===== config.mk =====
export PLATFORM = ihp-sg13g2
export DESIGN_NAME = compressed_bit_packer
export DESIGN_NICKNAME = d
export VERILOG_FILES = /design/src/rtl/compress_pkg.sv /design/src/rtl/field_concat.sv /design/src/rtl/compressed_bit_packer.sv
export SDC_FILE = /design/constraint.sdc
export NUM_CORES = 1
export LEC_CHECK = 0
export BUFFER_PORTS_ARGS = -buffer_cell sg13g2_buf_2
export CORE_MARGIN = 25
export CORE_UTILIZATION = 49
export DETAILED_ROUTE_END_ITERATION = 8
export GPL_TIMING_DRIVEN = 0
export PLACE_DENSITY = 0.77
export REMOVE_ABC_BUFFERS = 1
export SETUP_SLACK_MARGIN = 0.2
export SYNTH_ARGS = -nofsm -noshare
export SYNTH_HDL_FRONTEND = slang
export SYNTH_SLANG_ARGS = --single-unit

===== constraint.sdc =====
create_clock -name i_clk -period 4.78 [get_ports i_clk]
set_input_delay 0.956 -clock i_clk [delete_from_list [all_inputs] [get_ports i_clk]]
set_output_delay 0.956 -clock i_clk [all_outputs]
set_load 0.03 [all_outputs]

===== src/rtl/compress_pkg.sv =====
// Shared definitions for the compression pipeline.
//   - default chunk / field / length widths
//   - packer FSM state type
//   - per-code field lengths (2-bit code + payload), also used by the
//     length-generation stage so both sides agree on field sizes
package compress_pkg;

    localparam int CACHE_LINE  = 128;
    localparam int MAX_FIELD   = 34;
    localparam int LEN_W       = 6;
    localparam int LINE_BITS_W = 16;

    localparam int CODE_W   = 2;
    localparam int LEN_ZERO = CODE_W;        // code 00: all-zero word, code only
    localparam int LEN_BYTE = CODE_W + 8;    // code 01: 8-bit payload
    localparam int LEN_HALF = CODE_W + 16;   // code 10: 16-bit payload
    localparam int LEN_FULL = CODE_W + 32;   // code 11: uncompressed word

    typedef enum logic [0:0] {
        ACCUM = 1'b0,
        FLUSH = 1'b1
    } packer_state_t;

    function automatic logic [LEN_W-1:0] code_length(input logic [CODE_W-1:0] code);
        logic [LEN_W-1:0] len;
        len = LEN_W'(LEN_ZERO);
        case (code)
            2'b00:   len = LEN_W'(LEN_ZERO);
            2'b01:   len = LEN_W'(LEN_BYTE);
            2'b10:   len = LEN_W'(LEN_HALF);
            default: len = LEN_W'(LEN_FULL);
        endcase
        return len;
    endfunction

endpackage


===== src/rtl/field_concat.sv =====
// Combinational merge of the two per-beat fields.
// Masks each right-aligned field to its length and stacks them MSB-first
// into a left-aligned vector (field1 on top, field2 directly below it).
// Ports:
//   field1, field2   right-aligned field bits (bits at/above length ignored)
//   length1, length2 field lengths, 0..MAX_FIELD
//   packed_bits      left-aligned concatenation, 2*MAX_FIELD bits
//   total_len        length1 + length2
module field_concat
    import compress_pkg::*;
#(
    parameter int MAX_FIELD = compress_pkg::MAX_FIELD,
    parameter int LEN_W     = compress_pkg::LEN_W,
    localparam int FW       = 2 * MAX_FIELD,
    localparam int TOT_W    = $clog2(FW + 1)
) (
    input  logic [MAX_FIELD-1:0] field1,
    input  logic [MAX_FIELD-1:0] field2,
    input  logic [LEN_W-1:0]     length1,
    input  logic [LEN_W-1:0]     length2,
    output logic [FW-1:0]        packed_bits,
    output logic [TOT_W-1:0]     total_len
);

    logic [LEN_W-1:0]     len1_c;
    logic [LEN_W-1:0]     len2_c;
    logic [MAX_FIELD-1:0] mask1;
    logic [MAX_FIELD-1:0] mask2;
    logic [FW-1:0]        f1_ext;
    logic [FW-1:0]        f2_ext;
    logic [TOT_W-1:0]     sh1;
    logic [TOT_W-1:0]     sh2;

    always_comb begin
        // Illegal lengths are clamped so the shift amounts never wrap.
        len1_c = (length1 > LEN_W'(MAX_FIELD)) ? LEN_W'(MAX_FIELD) : length1;
        len2_c = (length2 > LEN_W'(MAX_FIELD)) ? LEN_W'(MAX_FIELD) : length2;

        // Shifting a full-width vector by MAX_FIELD yields zero -> all-ones mask.
        mask1 = ~({MAX_FIELD{1'b1}} << len1_c);
        mask2 = ~({MAX_FIELD{1'b1}} << len2_c);

        f1_ext = {{MAX_FIELD{1'b0}}, field1 & mask1};
        f2_ext = {{MAX_FIELD{1'b0}}, field2 & mask2};

        sh1 = TOT_W'(FW) - TOT_W'(len1_c);
        sh2 = sh1 - TOT_W'(len2_c);

        packed_bits = (f1_ext << sh1) | (f2_ext << sh2);
        total_len   = TOT_W'(len1_c) + TOT_W'(len2_c);
    end

endmodule


===== src/rtl/compressed_bit_packer.sv =====
// Packs up to two variable-length fields per beat into an MSB-first bit
// buffer and streams fixed CACHE_LINE-bit chunks. The last beat of a line
// flushes the partial chunk zero-padded and reports the line's bit total.
//
//   state | meaning
//   ------+--------------------------------------------------------------
//   ACCUM | accepting beats; emit a chunk whenever more than a line is held
//   FLUSH | line closed; drain every chunk, last one zero-padded, no input
//
// Ports:
//   i_clk, i_reset         clock, synchronous active-high reset
//   i_valid / o_ready      upstream beat handshake
//   i_field1/2, i_length1/2 fields and their lengths (field1 packed first)
//   i_last                 beat closes the current line
//   o_out_valid/i_out_ready chunk handshake
//   o_out_data, o_out_last chunk bits (MSB oldest), chunk closes the line
//   o_line_done            one-cycle pulse after the closing chunk
//   o_line_bits            bit total of the last completed line
module compressed_bit_packer
    import compress_pkg::*;
#(
    parameter int CACHE_LINE  = compress_pkg::CACHE_LINE,
    parameter int MAX_FIELD   = compress_pkg::MAX_FIELD,
    parameter int LEN_W       = compress_pkg::LEN_W,
    parameter int LINE_BITS_W = compress_pkg::LINE_BITS_W
) (
    input  logic                   i_clk,
    input  logic                   i_reset,
    input  logic                   i_valid,
    output logic                   o_ready,
    input  logic [MAX_FIELD-1:0]   i_field1,
    input  logic [MAX_FIELD-1:0]   i_field2,
    input  logic [LEN_W-1:0]       i_length1,
    input  logic [LEN_W-1:0]       i_length2,
    input  logic                   i_last,
    output logic                   o_out_valid,
    input  logic                   i_out_ready,
    output logic [CACHE_LINE-1:0]  o_out_data,
    output logic                   o_out_last,
    output logic                   o_line_done,
    output logic [LINE_BITS_W-1:0] o_line_bits
);

    localparam int BUF_W = 2 * CACHE_LINE;
    localparam int FW    = 2 * MAX_FIELD;
    localparam int CNT_W = $clog2(BUF_W + 1);
    localparam int TOT_W = $clog2(FW + 1);

    localparam logic [CNT_W-1:0] CNT_LINE      = CNT_W'(CACHE_LINE);
    // Highest fill at which a worst-case beat still fits in the buffer.
    localparam logic [CNT_W-1:0] CNT_READY_MAX = CNT_W'(BUF_W - FW);

    packer_state_t          state_q;
    logic [BUF_W-1:0]       buf_q;
    logic [CNT_W-1:0]       count_q;
    logic [LINE_BITS_W-1:0] acc_q;
    logic [LINE_BITS_W-1:0] line_bits_q;
    logic                   line_done_q;

    logic [FW-1:0]    packed_bits;
    logic [TOT_W-1:0] total_len;

    logic             emit;
    logic             accept;
    logic [BUF_W-1:0] buf_shift;
    logic [CNT_W-1:0] count_shift;
    logic [BUF_W-1:0] append_vec;
    logic [BUF_W-1:0] buf_next;
    logic [CNT_W-1:0] count_next;

    field_concat #(
        .MAX_FIELD (MAX_FIELD),
        .LEN_W     (LEN_W)
    ) u_field_concat (
        .field1      (i_field1),
        .field2      (i_field2),
        .length1     (i_length1),
        .length2     (i_length2),
        .packed_bits (packed_bits),
        .total_len   (total_len)
    );

    always_comb begin
        o_out_valid = (state_q == FLUSH) || (count_q > CNT_LINE);
        o_out_last  = (state_q == FLUSH) && (count_q <= CNT_LINE);
        o_ready     = (state_q == ACCUM) && (count_q <= CNT_READY_MAX);
        o_out_data  = buf_q[BUF_W-1 -: CACHE_LINE];

        emit   = o_out_valid && i_out_ready;
        accept = i_valid && o_ready;

        buf_shift   = buf_q;
        count_shift = count_q;
        if (emit) begin
            buf_shift   = buf_q << CACHE_LINE;
            count_shift = (count_q > CNT_LINE) ? (count_q - CNT_LINE) : '0;
        end

        // New bits land right behind whatever survives this cycle's emission.
        append_vec = {packed_bits, {(BUF_W - FW){1'b0}}} >> count_shift;

        buf_next   = buf_shift;
        count_next = count_shift;
        if (accept) begin
            buf_next   = buf_shift | append_vec;
            count_next = count_shift + CNT_W'(total_len);
        end
    end

    always_ff @(posedge i_clk) begin
        if (i_reset) begin
            state_q     <= ACCUM;
            buf_q       <= '0;
            count_q     <= '0;
            acc_q       <= '0;
            line_bits_q <= '0;
            line_done_q <= 1'b0;
        end else begin
            line_done_q <= 1'b0;
            if (emit && o_out_last) begin
                state_q     <= ACCUM;
                buf_q       <= '0;
                count_q     <= '0;
                line_bits_q <= acc_q;
                acc_q       <= '0;
                line_done_q <= 1'b1;
            end else begin
                buf_q   <= buf_next;
                count_q <= count_next;
                if (accept) begin
                    acc_q <= acc_q + LINE_BITS_W'(total_len);
                    if (i_last) begin
                        state_q <= FLUSH;
                    end
                end
            end
        end
    end

    assign o_line_done = line_done_q;
    assign o_line_bits = line_bits_q;

endmodule

==> results of run 1 <==
## layout make-up
cell class              count  area, µm²
clock inverters             2       16.3
clock buffers              49       2220
flip-flops and latches    299      14600
inverters                  88        484
multi-input cells        3159      37100
repair buffers           1074       9470
tie cells                 299       2170
fillers                  6629      53100
## sequential cells by signal (all words and copies together) (netlist names)
register and count:
acc_q 16, buf_q 256, count_q 9, o_line_bits 16, o_line_done 1, state_q 1
## per-stage QoR
stage                     utilization [%]  setup TNS, ps  setup slack (ps)
after detailed placement             50.4        -438250             -2340
after global placement               47.1       -1769300             -8180
after global routing                 55.4              0               120
after CTS                            54.3              0               205
after floorplan                         -        -706400             -3050
final                                55.4              0              51.9
## how the worst min path moves through the flow
stage                                    start                    to  slack (ps)  depth (start not counted)
after floorplan           buf_q[28]$_SDFF_PP0_  buf_q[28]$_SDFF_PP0_         260                          2
after global placement    buf_q[28]$_SDFF_PP0_  buf_q[28]$_SDFF_PP0_         270                          2
after detailed placement  buf_q[41]$_SDFF_PP0_  buf_q[41]$_SDFF_PP0_         280                          2
after CTS                 buf_q[46]$_SDFF_PP0_  buf_q[46]$_SDFF_PP0_         280                          2
after global routing      buf_q[54]$_SDFF_PP0_  buf_q[54]$_SDFF_PP0_         290                          2
final                      buf_q[6]$_SDFF_PP0_   buf_q[6]$_SDFF_PP0_         280                          2
## cell families (layout without fill, tap and decap cells)
family | Yosys count | after routing
and+or+nand+nor | 1563 | 1563
muxes | 381 | 381
DFF | 299 | 299
AOI/OAI and AO/OA | 1168 | 1168
buffers and inverters | 899 | 1213
xor gates and xnor gates | 47 | 47
other | 1 | 299
## worst max-delay path: cells and delay by family
| family | cells | cell delay [ps] |
|---|---|---|
| compound gates | 11 | 2020 |
| buf+inv | 8 | 960 |
| simple gates | 4 | 940 |
## cell usage after synthesis, types with 8 or more instances
master      n  share of area [%]
nor2b_1    44               0.68
nand2b_1   89                1.4
nand3b_1   17               0.37
a21oi_1   257                3.9
xnor2_1    40               0.98
buf_4      63                1.5
nand2_1   451                5.5
or4_1      16               0.39
dfrbpq_1  299                 25
mux4_1    154                9.9
nor3_1     93                1.4
a22oi_1   209                3.8
nand4_1    54                1.0
a21oi_2     8               0.20
and2_1    184                2.8
and4_1     16               0.39
a21o_1    127                2.7
or2_1      29               0.45
nor4_1     24               0.44
inv_1      86               0.79
and3_1     38               0.82
buf_2     150                2.3
buf_1     567                7.0
nand3_1   111                1.7
mux2_1    227                7.0
nor2_1    364                4.5
or3_1      20               0.43
a221oi_1  222                5.5
o21ai_1   344                5.3
buf_8      29                1.2
## timing repair
item	CTS	global route
setup endpoints to repair	265	237
resized for setup	175	113
pin swaps	96	66
setup buffers	202	98
endpoints found under the hold margin	0	0
## power groups by stage
stage | logic [mW] | registers [mW] | clock network [mW]
2_1_floorplan | 3.17 | 3.87 | 0
3_3_place_gp | 4.90 | 3.77 | 0
3_5_place_dp | 4.80 | 3.75 | 0
4_1_cts | 5.22 | 3.72 | 2.30
5_1_grt | 5.91 | 3.73 | 2.39
6_report | 5.74 | 3.72 | 2.31
## routing by layer
layer | vias to the layer above | global-route usage [%]
Metal5 | - | 0.282
Metal4 | 375 | 3.98
Metal3 | 3836 | 24.2
Metal2 | 17700 | 34.9
Metal1 | 16700 | -
==> results.yml, run 1 <==
worst_setup_path:
  reg2regPathDepth: 20
  worstPathArrival_ps: 4890
  timing.rr.end: "buf_q[67]$_SDFF_PP0_"
  worstSetupStartpoint: "i_length1[2]"
  r2r_slack_ps: 250
  slowest_stage: "nand2_1"
  cp_max_fo: 8
  start_kind: "input port"
  cp_slowest_stage_delay_ps: 360
  crit_path_end_kind: "register"
  critical_path_required_ps: 4940
  crit_type: "in -> reg"
  endpoint: "buf_q[24]$_SDFF_PP0_"
  timing.critical_path.mode_cell: "o21ai_1"
  r2r_start: "count_q[3]$_SDFF_PP0_"
  critical_path.cell_chain: "buf_2, buf_1, buf_4, o21ai_1, buf_2, buf_4, a221oi_1, buf_2, buf_8, a21o_2, a21oi_1, o21ai_1, nand2_1, a22oi_1, nand2_1, a221oi_1, or3_1, nand2_1, o21ai_1, a21oi_1, a22oi_1, buf_4, o21ai_1"
route:
  drc: 0
  wl_metal4_mm: 33.4
  viasPerCell: 7.77
  drtIter0Drc: 4797
  avgRoutedWirePerCell_um: 40.3
  wl_metal2_mm: 79.0
  wl_mm: 200
  drtAntennaViolNets: 0
  via_count: 38600
  dr_wl_metal3_mm: 85.0
  drtPass1Iterations: 8
  highest_layer: "Metal5"
run_status:
  outcome: "finished, final reports clean"
power_and_ir_drop:
  pwr-share-seq_pct: 31.6
  power.density_nw_per_um2: 178
  vdd_drop_max_uv: 7550
  power.share.clock_pct: 19.6
  p_sw_mw: 4.41
  power.internal_mw: 7.36
  total_power_mw: 11.8
  p_sw_share_pct: 37.5
  p_leak_nw: 3690
  pwr-share-comb_pct: 48.8
floorplan:
  rows: 91
  n_tap_cell: 0
  die_area_um2: 158000
  core_um2: 119000
  die_x_um: 397
  start_util_pct: 49.5
  die_h_um: 397
  io_pins: 233
timing:
  setup_viol: 0
  fin_crit_sh_pct: 98.9
  timing.final.crit_period_ps: 4730
  slew_viol_final: 0
  slew_headroom_pct: 73.6
  rsz0062_at_grt: "no"
  skew_ps: 24.0
  hold_viol: 0
  drv_fanout: 0
  clock.fmax_mhz: 212
  worstMarginPinSlew_ps: 663
  whs_ps: 281
global_routing:
  grt_usage_pct: 15.5
  antenna_found_initial: 0
  grt.overflow.total: 0
  grt_pass1_wl_mm: 283
  grt_start_max_net_pins: 9
  grt_pass1_vias: 35500
clock_tree:
  cts_buffers: 47
  clock_sinks: 299
  insertion_delay_ps: 300
  htreeDepth: 3
  cts_tree: "built"
  ctsRootBufferMaster: "buf_16"
  clockBufferDepth: 3
  clk_pin_slew_worst_paths_ps: 20
  ctsHoldBuffers: 0
placement:
  gp_congestion: 0.603
  placed_area_um2: 60100
  portBuffers: 232
  dp_hpwl_mm: 159
  dp.cells: 4619
logic_synthesis:
  yosys.area_share.simple_pct: 22.7
  ys_seq_elements: 299
  synth_compound_area_share_pct: 21.5
  synth-xor-area-share_pct: 1.16
  ys_seq_area_share_pct: 24.8
  synth_ff_type: "dfrbpq_1"
  avgSynthCellArea_um2: 13.5
  yosysUniqueCellTypes: 39
  synth-warning-count: 1
  synth_comb_area_leader: "simple AND/OR/NAND/NOR gates"
  syn_area_um2: 59000
  synthMuxAreaShare_pct: 16.9
  synthCells: 4358
cells_and_area:
  n_antenna_cell: 0
  layout.nets: 5053
  instances_no_fill: 4970
  syn_to_final_growth_pct: 11.9
  final_common_cell: "buf_1"
  final_cell_mix: "buf_1, nand2_1, buf_2"
  final_cell_area_um2: 66100
  drive_gt1_share_pct: 12.6
worst_hold_path:
  hold_path_class: "reg -> reg"
job:
  drv_cap: 0
Note: power is estimated with default switching activity, not from simulation.
==> run 2: changes to the inputs <==
- MAX_ROUTING_LAYER: default -> Metal4
==> results.yml, run 2 (synthesis gave the netlist of run 1 again) <==
run_status:
  outcome: "finished, final reports clean"
cells_and_area:
  n_antenna_cell: 0
  largest-register: "buf_q"
  final_cell_mix: "buf_1, nand2_1, buf_2"
  largest_reg_flops: 256
  nFillCells: 6602
  layout.nets: 5063
  final_common_cell: "buf_1"
  drive_gt1_share_pct: 12.7
  final_cell_area_um2: 66300
  syn_to_final_growth_pct: 12.2
worst_setup_path:
  crit_type: "in -> reg"
  worstPathArrival_ps: 4890
  cp_slowest_stage_delay_ps: 580
  crit_buf_inv: 11
  critical_path.cell_chain: "buf_2, buf_8, buf_4, inv_2, buf_2, a22oi_1, buf_4, a221oi_1, buf_2, a221oi_1, buf_2, buf_1, buf_1, buf_1, a221oi_1, o21ai_1, a21oi_1, a21o_1, a221oi_1, nand2_1, o21ai_1, o21ai_1, a22oi_1, o21ai_1"
  slowest_stage: "a221oi_1"
  start_kind: "input port"
  cp_max_fo: 8
  cp_top_family: "compound AO/OA/AOI/OAI gates"
  r2r_slack_ps: 220
  critical_path_required_ps: 4950
  crit_path_end_kind: "register"
placement:
  gp_congestion: 0.760
  placed_area_um2: 60100
  portBuffers: 232
  dp_hpwl_mm: 159
timing:
  fin_crit_sh_pct: 98.7
  clock.fmax_mhz: 212
  rsz0062_at_grt: "yes"
  setup_viol: 0
  hold_viol: 0
  whs_ps: 281
  slew_viol_final: 0
  drv_fanout: 0
  skew_ps: 26.0
  worstMarginPinSlew_ps: 677
  timing.final.crit_period_ps: 4720
  slew_headroom_pct: 73.0
route:
  via_count: 38600
  avgRoutedWirePerCell_um: 40.4
  drc: 0
  drtAntennaViolNets: 0
  drtPass1Iterations: 6
  wl_mm: 201
  viasPerCell: 7.75
  drtIter0Drc: 5043
floorplan:
  n_tap_cell: 0
  core_um2: 119000
  io_pins: 233
  start_util_pct: 49.5
  die_h_um: 397
  rows: 91
  die_x_um: 397
  die_area_um2: 158000
clock_tree:
  cts_buffers: 47
  htreeDepth: 3
  insertion_delay_ps: 300
  clock_sinks: 299
  clockBufferDepth: 3
  cts_tree: "built"
  clk_pin_slew_worst_paths_ps: 20
  ctsRootBufferMaster: "buf_16"
job:
  drv_cap: 0
global_routing:
  grt_pass1_vias: 35700
  antenna_found_initial: 0
  grt_start_max_net_pins: 9
  grt.overflow.total: 0
  grt_pass1_wl_mm: 284
  grt_usage_pct: 21.4
worst_hold_path:
  hold_path_class: "reg -> reg"
power_and_ir_drop:
  vdd_drop_max_uv: 7530
  total_power_mw: 11.8
  p_leak_nw: 3690
  power.density_nw_per_um2: 178
run 2: changes by cell type in the layout (fill, tap and decap cells not counted), moves of 2 or more:
cell | before | now
buf_1 | 602 | 610
buf_4 | 60 | 53
buf_8 | 29 | 36
nand2_1 | 446 | 443
nand2_2 | 9 | 12
buf_2 | 381 | 383
run 2: cell type report:
| class | count | area (µm²) | share of cell area (%) |
|---|---|---|---|
| repair buffers | 1084 | 9610 | 14.5 |
| flip-flops and latches | 299 | 14600 | 22.1 |
| tie cells | 299 | 2170 | 3.28 |
| clock buffers | 49 | 2220 | 3.35 |
| multi-input cells | 3159 | 37100 | 56.0 |
| clock inverters | 2 | 16.3 | 0.0246 |
| inverters | 88 | 484 | 0.731 |
run 2: through the flow:
step                setup TNS, ps  setup WS (ps)  instances  utilization (%)
CTS                             0            205       4872             54.3
detailed placement        -438250          -2340       4619             50.4
finish                          0           60.9       4980             55.6
floorplan                 -706400          -3050       3845                -
global placement         -1769300          -8180       4077             47.1
global route                    0            134       4980             55.6
run 2: where the power goes:
group	switching (mW)	internal [mW]
combinational	3.56	2.24
sequential	0.0792	3.64
clock	0.809	1.49
run 2: what timing repair did:
action	4_1_cts	5_1_grt
pin swaps	96	66
setup buffers	202	108
endpoints found under the setup margin	265	238
gates resized for setup	175	119
cloned	0	0
hold buffers	0	0
run 2: per-layer routing:
layer,routed length [µm],share of wire (%),up-vias,track usage [%]
Metal4,34300,17,0,4.31
Metal2,78500,39,17800,34.6
Metal3,88200,44,4133,24.6
Metal5,0,0,-,-
Metal1,-,-,16700,-
run 2: final timing paths:
path / startpoint / cells past startpoint / end
worst max-delay path: i_length1[5] / 24 / buf_q[181]$_SDFF_PP0_
worst min-delay path: buf_q[6]$_SDFF_PP0_ / 2 / buf_q[6]$_SDFF_PP0_
worst max register to register: count_q[3]$_SDFF_PP0_ / 24 / buf_q[187]$_SDFF_PP0_
worst min register to register: buf_q[6]$_SDFF_PP0_ / 2 / buf_q[6]$_SDFF_PP0_
run 2: worst min-delay path, cell delays in order, from the launching register on:
cell	delay, ps
dfrbpq_1	170
nand2_1	40
o21ai_1	40
==> run 3: changes to the inputs <==
- BUFFER_PORTS_ARGS: -buffer_cell sg13g2_buf_2 -> -buffer_cell sg13g2_buf_4
==> results.yml, run 3 (synthesis gave the netlist of run 1 again) <==
floorplan:
  rows: 91
  start_util_pct: 49.5
  core_um2: 119000
  io_pins: 233
  n_tap_cell: 0
  die_h_um: 397
  die_area_um2: 158000
  die_x_um: 397
cells_and_area:
  syn_to_final_growth_pct: 15.5
  final_cell_mix: "buf_1, nand2_1, nor2_1"
  layout.nets: 5116
  largest-register: "buf_q"
  utilization_pct: 57.2
  n_antenna_cell: 0
  instances_no_fill: 5033
  drive_gt1_share_pct: 13.0
  final_common_cell: "buf_1"
  largest_reg_flops: 256
timing:
  skew_ps: 12.4
  clock.fmax_mhz: 210
  drv_fanout: 0
  setup_viol: 0
  hold_viol: 0
  timing.final.crit_period_ps: 4760
  slew_headroom_pct: 70.2
  slew_viol_final: 0
  rsz0062_at_grt: "no"
  worstMarginPinSlew_ps: 747
  fin_crit_sh_pct: 99.6
  fin_tns_setup_ps: 0
global_routing:
  grt_pass1_vias: 35800
  grt_pass1_wl_mm: 284
  grt_usage_pct: 21.4
  grt_start_max_net_pins: 9
  antenna_found_initial: 1
  grt.overflow.total: 0
worst_setup_path:
  crit_path_end_kind: "register"
  cp_slowest_stage_delay_ps: 250
  critical_path_required_ps: 4950
  worstPathArrival_ps: 4930
  start_kind: "input port"
  timing.critical_path.mode_cell: "buf_1"
  slowest_stage: "mux2_1"
  cp_max_fo: 8
  crit_type: "in -> reg"
  reg2regPathDepth: 23
power_and_ir_drop:
  p_leak_nw: 3610
  p_sw_share_pct: 37.1
  total_power_mw: 12.0
  pwr-share-seq_pct: 31.2
  vdd_drop_max_uv: 4220
  pwr-share-comb_pct: 49.5
  p_sw_mw: 4.43
  power.share.clock_pct: 19.3
  power.internal_mw: 7.52
  power.density_nw_per_um2: 175
placement:
  gp_congestion: 0.753
  dp.cells: 4617
  portBuffers: 232
  dp_hpwl_mm: 158
route:
  viasPerCell: 7.72
  drc: 0
  wl_mm: 201
  avgRoutedWirePerCell_um: 39.9
  via_count: 38900
  drtIter0Drc: 5705
  drtPass1Iterations: 5
  drtAntennaViolNets: 0
clock_tree:
  clock_sinks: 299
  cts_buffers: 47
  clockBufferDepth: 3
  clk_pin_slew_worst_paths_ps: 20
  insertion_delay_ps: 290
  ctsHoldBuffers: 0
  ctsRootBufferMaster: "buf_16"
  cts_tree: "built"
  htreeDepth: 3
worst_hold_path:
  hold_depth: 2
  hold_path_class: "reg -> reg"
job:
  drv_cap: 0
run_status:
  outcome: "finished, final reports clean"
==> run 3: path summary, 6_finish.rpt <==
| check | startpoint | slack [ps] | to |
|---|---|---|---|
| setup / recovery | i_length1[5] | 20 | buf_q[187]$_SDFF_PP0_ |
| hold / removal | buf_q[54]$_SDFF_PP0_ | 280 | buf_q[54]$_SDFF_PP0_ |
| hold reg to reg | buf_q[54]$_SDFF_PP0_ | 280 | buf_q[54]$_SDFF_PP0_ |
| setup reg to reg | count_q[3]$_SDFF_PP0_ | 310 | buf_q[187]$_SDFF_PP0_ |
==> run 3: what timing repair did <==
action | 4_1_cts | 5_1_grt
resized for setup | 197 | 136
cloned | 0 | 0
pin swaps | 108 | 83
endpoints found under the setup margin | 262 | 244
setup buffers | 225 | 140
==> run 3: through the flow <==
step	area, µm²	setup WS (ps)	hold slack, ps
final	68200	18.0	284
after global routing	68200	55.5	293
after detailed placement	61300	-2170	276
after global placement	57400	-7880	270
after floorplan	54000	-3050	260
after CTS	66400	127	282
==> run 3: critical path: cells and delay by family <==
family | cells | cell delay (ps)
muxes | 1 | 250
and+or+nand+nor | 3 | 360
buffers and inverters | 23 | 2030
AOI/OAI and AO/OA | 10 | 1320
==> run 3: area by class of cell <==
type	count	area, µm²
clock buffer	50	2250
clock inverter	1	7.26
fill	6468	51000
inverter	88	499
multi-input combinational	3159	37100
sequential	299	14600
tie	299	2170
timing repair buffer	1137	11500
==> run 3: power by group through the flow <==
stage	sequential [mW]	clock, mW	combinational, mW
finish	3.73	2.31	5.92
global route	3.74	2.39	6.10
CTS	3.73	2.30	5.33
detailed placement	3.76	0	4.86
global placement	3.78	0	4.97
floorplan	3.87	0	3.17
==> run 3: routing by layer <==
metal / vias up / GRT usage (%) / routed length [µm]
Metal4: 0 / 3.33 / 34200
Metal1: 16800 / - / -
Metal2: 17900 / 35.5 / 78400
Metal5: - / - / 0
Metal3: 4149 / 24.7 / 88300
